File: config.mk
export PLATFORM = asap7
export DESIGN_NAME = player_inv_flat
export DESIGN_NICKNAME = d
export VERILOG_FILES = /design/src/rtl/player_inv_pkg.sv /design/src/rtl/player_inv_if.sv /design/src/rtl/player_inv_mux.sv /design/src/rtl/player_inv.sv /design/src/flat_wrapper.sv
export SDC_FILE = /design/constraint.sdc
export NUM_CORES = 2
export LEC_CHECK = 0
export CORE_MARGIN = 1
export CORE_UTILIZATION = 63
export CORNER = BC
export DETAILED_ROUTE_END_ITERATION = 6
export DONT_BUFFER_PORTS = 1
export GPL_TIMING_DRIVEN = 0
export PLACE_DENSITY_LB_ADDON = 0.12
export SETUP_SLACK_MARGIN = 30.0
export SYNTH_ARGS = -nofsm -noshare
export SYNTH_HDL_FRONTEND = slang
export SYNTH_SLANG_ARGS = --single-unit
File: constraint.sdc
# times in ps, capacitances in fF
create_clock -name clk -period 2330 [get_ports clk]
set_input_delay 233 -clock clk [delete_from_list [all_inputs] [get_ports clk]]
set_output_delay 233 -clock clk [all_outputs]
set_load 2 [all_outputs]
File: src/rtl/player_inv_pkg.sv
// Shared constants and the Spongent pLayer index function for the inverse permutation layer.
package player_inv_pkg;

  localparam int N_SBOX      = 33;
  localparam int CHUNK_WIDTH = 8;
  localparam int STATE_WIDTH = N_SBOX * CHUNK_WIDTH;

  typedef enum logic {
    IDLE,
    RUN
  } inv_state_t;

  // Forward pLayer destination of bit j; the top bit is a fixed point of the permutation.
  function automatic int p_index(input int j, input int width);
    if (j == width - 1) return width - 1;
    return (j * (width / 4)) % (width - 1);
  endfunction

endpackage

File: src/rtl/player_inv_if.sv
// Request/result bundle for the iterative inverse pLayer.
interface player_inv_if #(
  parameter int WIDTH = 264
);
  logic [WIDTH-1:0] state_in;
  logic             enable;
  logic [WIDTH-1:0] state_out;
  logic             output_rdy;
  logic             busy;

  modport master (
    output state_in, enable,
    input  state_out, output_rdy, busy
  );

  modport slave (
    input  state_in, enable,
    output state_out, output_rdy, busy
  );
endinterface

File: src/rtl/player_inv_mux.sv
// Selects one output chunk of the inverse permutation: chunk k bit b = src[P(CHUNK*k+b)].
module player_inv_mux
  import player_inv_pkg::*;
#(
  parameter int WIDTH = STATE_WIDTH,
  parameter int CHUNK = CHUNK_WIDTH
) (
  input  logic [WIDTH-1:0] src,
  input  logic [5:0]       k,
  output logic [CHUNK-1:0] chunk
);

  localparam int N_CHUNKS = WIDTH / CHUNK;

  logic [N_CHUNKS-1:0][CHUNK-1:0] perm;

  // Pure wiring: every tap is a constant index, so only the k-select costs logic.
  for (genvar c = 0; c < N_CHUNKS; c++) begin : g_chunk
    for (genvar b = 0; b < CHUNK; b++) begin : g_bit
      assign perm[c][b] = src[p_index(c * CHUNK + b, WIDTH)];
    end
  end

  always_comb begin
    chunk = '0;
    if (k < 6'(N_CHUNKS)) chunk = perm[k];
  end

endmodule

File: src/rtl/player_inv.sv
// Iterative inverse Spongent pLayer: latches a permuted state and rebuilds the original order one chunk per clock.
module player_inv
  import player_inv_pkg::*;
#(
  parameter int WIDTH = STATE_WIDTH,
  parameter int CHUNK = CHUNK_WIDTH
) (
  input logic         clk,
  input logic         rst,
  player_inv_if.slave bus
);

  localparam int         N_CHUNKS = WIDTH / CHUNK;
  localparam logic [5:0] LAST_K   = 6'(N_CHUNKS - 1);

  inv_state_t       state;
  logic [WIDTH-1:0] src;
  logic [WIDTH-1:0] dst;
  logic [WIDTH-1:0] dst_next;
  logic [5:0]       k;
  logic [CHUNK-1:0] chunk;
  logic [WIDTH-1:0] state_out_q;
  logic             output_rdy_q;
  logic             busy_q;

  player_inv_mux #(
    .WIDTH(WIDTH),
    .CHUNK(CHUNK)
  ) u_mux (
    .src  (src),
    .k    (k),
    .chunk(chunk)
  );

  // The finishing edge must publish dst including the chunk it is writing right now.
  always_comb begin
    dst_next = dst;
    dst_next[CHUNK*k +: CHUNK] = chunk;
  end

  always_ff @(posedge clk or posedge rst) begin
    if (rst) begin
      state        <= IDLE;
      src          <= '0;
      dst          <= '0;
      k            <= '0;
      state_out_q  <= '0;
      output_rdy_q <= 1'b0;
      busy_q       <= 1'b0;
    end else begin
      output_rdy_q <= 1'b0;
      case (state)
        IDLE: begin
          if (bus.enable) begin
            src    <= bus.state_in;
            k      <= '0;
            busy_q <= 1'b1;
            state  <= RUN;
          end
        end
        RUN: begin
          dst <= dst_next;
          if (k == LAST_K) begin
            state_out_q  <= dst_next;
            output_rdy_q <= 1'b1;
            busy_q       <= 1'b0;
            state        <= IDLE;
          end else begin
            k <= k + 6'd1;
          end
        end
      endcase
    end
  end

  assign bus.state_out  = state_out_q;
  assign bus.output_rdy = output_rdy_q;
  assign bus.busy       = busy_q;

endmodule

File: src/flat_wrapper.sv
// flat-port wrapper written by rule: the top's interface ports become plain ports
module player_inv_flat import player_inv_pkg::*;
#(
  parameter int WIDTH = STATE_WIDTH,
  parameter int CHUNK = CHUNK_WIDTH
)
  (clk, rst, bus_state_in, bus_enable, bus_state_out, bus_output_rdy, bus_busy);
  player_inv_if #(.WIDTH(WIDTH)) bus_i ();
  input logic clk;
  input logic rst;
  input wire logic [$bits(bus_i.state_in)-1:0] bus_state_in;
  input wire logic [$bits(bus_i.enable)-1:0] bus_enable;
  output wire logic [$bits(bus_i.state_out)-1:0] bus_state_out;
  output wire logic [$bits(bus_i.output_rdy)-1:0] bus_output_rdy;
  output wire logic [$bits(bus_i.busy)-1:0] bus_busy;
  assign bus_i.state_in = bus_state_in;
  assign bus_i.enable = bus_enable;
  assign bus_state_out = bus_i.state_out;
  assign bus_output_rdy = bus_i.output_rdy;
  assign bus_busy = bus_i.busy;
  player_inv #(.WIDTH(WIDTH), .CHUNK(CHUNK)) u_core (.clk(clk), .rst(rst), .bus(bus_i));
endmodule
==> Word level (Yosys, flattened, before mapping) <==
Cells that the tools add are included.
{ "totals": {"reg_bits": 801, "out_inout_bits": 266, "wordCells": 37} }
{ "classes": {"shift": 2, "muxes": 15, "n_eq_ne": 4, "n_bitwise": 1, "addsub": 2, "magnitude_cmp": 2, "n_reduce_logical": 4} }
{ "ops": {"columns": ["op", "count"], "rows": [
  ["$bwmux W264", 1],
  ["$shift A8 B34 Y264 const A", 1],
  ["$shiftx A8 B34 Y264", 1],
  ["$bmux W8 S6", 1],
  ["$neg A9 Y34", 1],
  ["$mux W8", 2],
  ["$mux W6", 2],
  ["$pmux W6 S2", 1],
  ["$reduce_and A2 Y1", 4],
  ["$lt A6 B7 Y1 const B", 1],
  ["$add A6 B1 Y6 const B", 1],
  ["$eq A6 B6 Y1 const B", 1],
  ["$lt A6 B6 Y1 const B", 1],
  ["$mux W1", 6],
  ["$ne A2 B2 Y1 const B", 3],
  ["$pmux W1 S2", 2],
  ["$not A1 Y1", 1]
]} }

==> Depth between registers and ports, before layout <==
{ "logic_depth": {"word_depth": 5, "depth_mapped": 11} }

==> By module <==
Synthesis repeated with hierarchy kept, for this count alone.
{ "unflattened": {"hier_cells": 4290, "hier_area_um2": 628.777} }
{ "by_module_without_submodules": {"columns": ["mod", "seq_area_each_um2", "area_each_um2", "instances", "cells_per_inst"], "rows": [
  ["player_inv", 300.610, 583.725, 1, 3815],
  ["player_inv_mux", 0.000, 45.052, 1, 475]
]} }

==> Least setup slack after synthesis <==
Ideal clock, no wire load.
{ "synth_path": {"kind": "in2reg", "startpoint": "input port bus_enable", "endpoint": "register u_core.src[263]", "arrival_ps": 339.3, "path_slack_ps": 1976.1, "path_buffers": 3, "path_stages": 6, "required_time_ps": 2315.3, "cell_sequence": "NAND2x1 BUFx2 BUFx2 BUFx2 NAND2x1 OA21x2"} }
{ "synth_via": {"elab_chain_cells": 1} }
{ "synth_lines": {"columns": ["item", "line", "text"], "rows": [
  ["start, declared", "flat_wrapper.sv:12", "input wire logic [$bits(bus_i.enable)-1:0] bus_enable;"],
  ["$reduce_and A2 Y1 (no line)", null, null],
  ["end signal, assigned", "player_inv.sv:55", "src <= bus.state_in;"],
  ["end, declared", "player_inv.sv:17", "logic [WIDTH-1:0] src;"]
]} }
Every way passes these cells.
A chain may end at the register's enable or synchronous reset.

==> flow_summary_export.csv <==
group,metric,value,unit
clock_tree,h-tree-depth,2,
clock_tree,clk_pin_slew,15,ps
final_layout,finalInstanceArea,597,sq um
clock_tree,cts.sinks,793,
floorplan,die_w,31.1,um
sta,fin_setup_tns,0,ps
critical_path,path_class,"in -> async",
routing,vias_per_cell,7.68,
sta,whs,38.5,ps
power_and_ir_drop,p_per_area,4230,nW/um^2
final_layout,nNetsFinal,4561,
power_and_ir_drop,peakVddDrop,1.60,mV
min_path,holdCritStartpoint,"u_core.bus.state_out[263]",
floorplan,io-pin-count,533,
run_status,status,"finished, final reports clean",
synth,synth-main-ff-cell,"DFFASRHQNx1",
flow_run,maxCapViolations,0,
sta,timing.fmax,2640,MHz
grt,grt_max_degree,63,
critical_path,critPathRequiredTime,2420,ps
final_layout,final_cells,4591,
placement,dp_hpwl,9.80,mm
synth,synth_top_area_cell,"DFFASRHQNx1",
grt,grt_pass1_vias,30464,
routing,drt_wl_total,13.2,mm
sta,relSlewSlack,57.3,%
synth,yosysMostFrequentCell,"NAND2x1",
routing,post_drt_wl_per_cell,2.87,um
grt,grt_first_pass_wirelength,19.0,mm
synth,yosys.area.top_type_share,56.5,%
sta,slew_violations,0,
power_and_ir_drop,finalPower,2.53,mW
critical_path,critPathLaunchType,"input pin",
routing,vias,35278,
clock_tree,clk_path_buf_depth,3,
power_and_ir_drop,p_leak,291,nW
min_path,min_path_cells,1,
routing,drt_iter0_markers,1007,
critical_path,critPathArrivalTime,469,ps
sta,worstMarginPinSlew,137,ps
final_layout,diodes,0,
routing,drtPass1Iterations,4,
clock_tree,clock-root-buffer,"BUFx8",
final_layout,postLayoutCoreUtil,71.2,%
synth,syn-cell-area,532,sq um
clock_tree,cts_setup_buffers,0,
critical_path,reg2reg_from,"u_core.k[1]",
sta,finClkSkew,10.4,ps
power_and_ir_drop,combPwrFrac,44.2,%
critical_path,r2r_cells,10,
routing,ant_nets,0,
critical_path,r2r_slack,1991,ps
grt,gr-usage-all-layers,16.1,%
synth,synth_area_leaders,"DFFASRHQNx1 56%, OA21x2 15%, NAND2x1 14%",
critical_path,cp-end-kind,"asynchronous set/reset pin",
synth,synthCells,3445,
power_and_ir_drop,seqPwrFrac,40.8,%
final_layout,drive_gt1_share,31.9,%
synth,avgSynthCellArea,0.154,sq um
clock_tree,holdBufCountCts,0,
synth,synth_cell_types,29,
clock_tree,clk-insertion-delay-late,79,ps
clock_tree,ctsResizeCount,0,
power_and_ir_drop,internal_power,1.60,mW
clock_tree,cts_tree,"done",
grt,grt_overflow_total,0,
placement,gp_congestion,0.607,
floorplan,core,838,sq um
placement,dp_slack,1914,ps
routing,drc,0,
sta,period_needed,379,ps
synth,synth_seq_cells,793,
floorplan,die_area,965,sq um
sta,finalHoldViolCount,0,
final_layout,fillers,4416,
sta,timing.final.ws_setup,1951,ps
sta,grt_setup_unrepaired,"no",
min_path,min_to,"u_core.bus.state_out[263]",
final_layout,area.growth.synth_to_final,12.2,%
floorplan,rows,107,
power_and_ir_drop,switching_power,0.928,mW
floorplan,die_h,31.1,um
synth,yosys_warnings,1,
sta,fin_crit_sh,16.3,%
synth,async_reset_ff_share,100,%
clock_tree,cts_buffers,40,
placement,place_area,579,sq um
power_and_ir_drop,pwr-share-clk,14.9,%
floorplan,initial_utilization,63.5,%
critical_path,reg2reg_to,"u_core.dst[238]",
power_and_ir_drop,switching_share,36.7,%
synth,synth_seq_area_share,56.5,%
critical_path,cp_max_fo,53,
placement,io_buffers,0,
min_path,hold_class,"reg -> reg",
sta,final-setup-viol-count,0,
synth,yosys-top-cells-count,"827 x NAND2x1, 793 x DFFASRHQNx1, 773 x OA21x2",
placement,dp.cells,4520,
==> power groups by stage <==
stage / logic [mW] / registers (mW) / clock network (mW)
global placement: 1.09 / 1.10 / 0
floorplan: 0.932 / 1.07 / 0
detailed placement: 1.11 / 1.04 / 0
finish: 1.12 / 1.03 / 0.377
CTS: 1.11 / 1.03 / 0.376
global route: 1.15 / 1.04 / 0.390
==> worst max path at each step <==
stage                     cells past startpoint                 startpoint                   endpoint  slack (ps)
after floorplan                               1                        rst            u_core.bus.busy         564
after global routing                          5                        rst  u_core.bus.state_out[101]        1943
after detailed placement                      5                        rst             u_core.dst[79]        1914
final                                         5                        rst   u_core.bus.state_out[76]        1951
after global placement                        1                        rst   u_core.bus.state_out[77]         142
after CTS                                     1  u_core.bus.state_out[262]         bus_state_out[262]        1950
==> critical path: stages <==
cell,delay (ps)
INVx3,33
BUFx16f,36
BUFx16f,29
BUFx16f,25
BUFx16f,31
==> final cells by class <==
type | instances | area (sq um) | share of cell area [%]
plain buffers | 262 | 21.9 | 3.66
inverters | 381 | 16.8 | 2.81
repair buffers | 15 | 4.81 | 0.806
clock buffers | 63 | 16.4 | 2.74
multi-input cells | 2008 | 193 | 32.3
clock inverters | 8 | 0.991 | 0.166
tie cells | 793 | 34.7 | 5.81
flip-flops and latches | 793 | 301 | 50.4
well taps | 268 | 7.81 | 1.31
==> per-layer routing <==
layer	wire length, um	track usage, %	part of all wire, %	up-vias
M6	15	0	0.11	0
M3	6060	31.0	46	3285
M5	866	5.93	6.6	18
M4	2220	6.58	17	532
M2	4000	36.5	30	19568
M7	0	0	0	-
M1	-	-	-	11875
==> cells by family after synthesis <==
logic type | share of synthesized area, %
AOI/OAI and AO/OA | 18.7
buffers and inverters | 7.26
DFF | 56.5
other | 0.00822
and+or+nand+nor | 17.5
==> cells in the final DEF, fill, tap and decap left out, drive strengths merged, types with 6 or more instances in the layout <==
| master | count |
|---|---|
| AND2 | 14 |
| AO21 | 9 |
| AO33 | 24 |
| AOI21 | 15 |
| BUF | 340 |
| DFFASRHQN | 793 |
| INV | 388 |
| NAND2 | 828 |
| NOR2 | 6 |
| OA21 | 773 |
| OA211 | 104 |
| OAI21 | 19 |
| OR2 | 110 |
| OR3 | 81 |
| OR4 | 14 |
| TIEHI | 793 |
==> registers in the layout (all words and copies together), names as in the netlist <==
name	flops
u_core.bus.output_rdy	1
u_core.src	264
u_core.state	1
u_core.dst	256
u_core.k	6
u_core.bus.busy	1
u_core.bus.state_out	264
(Power assumes the default switching activity.)
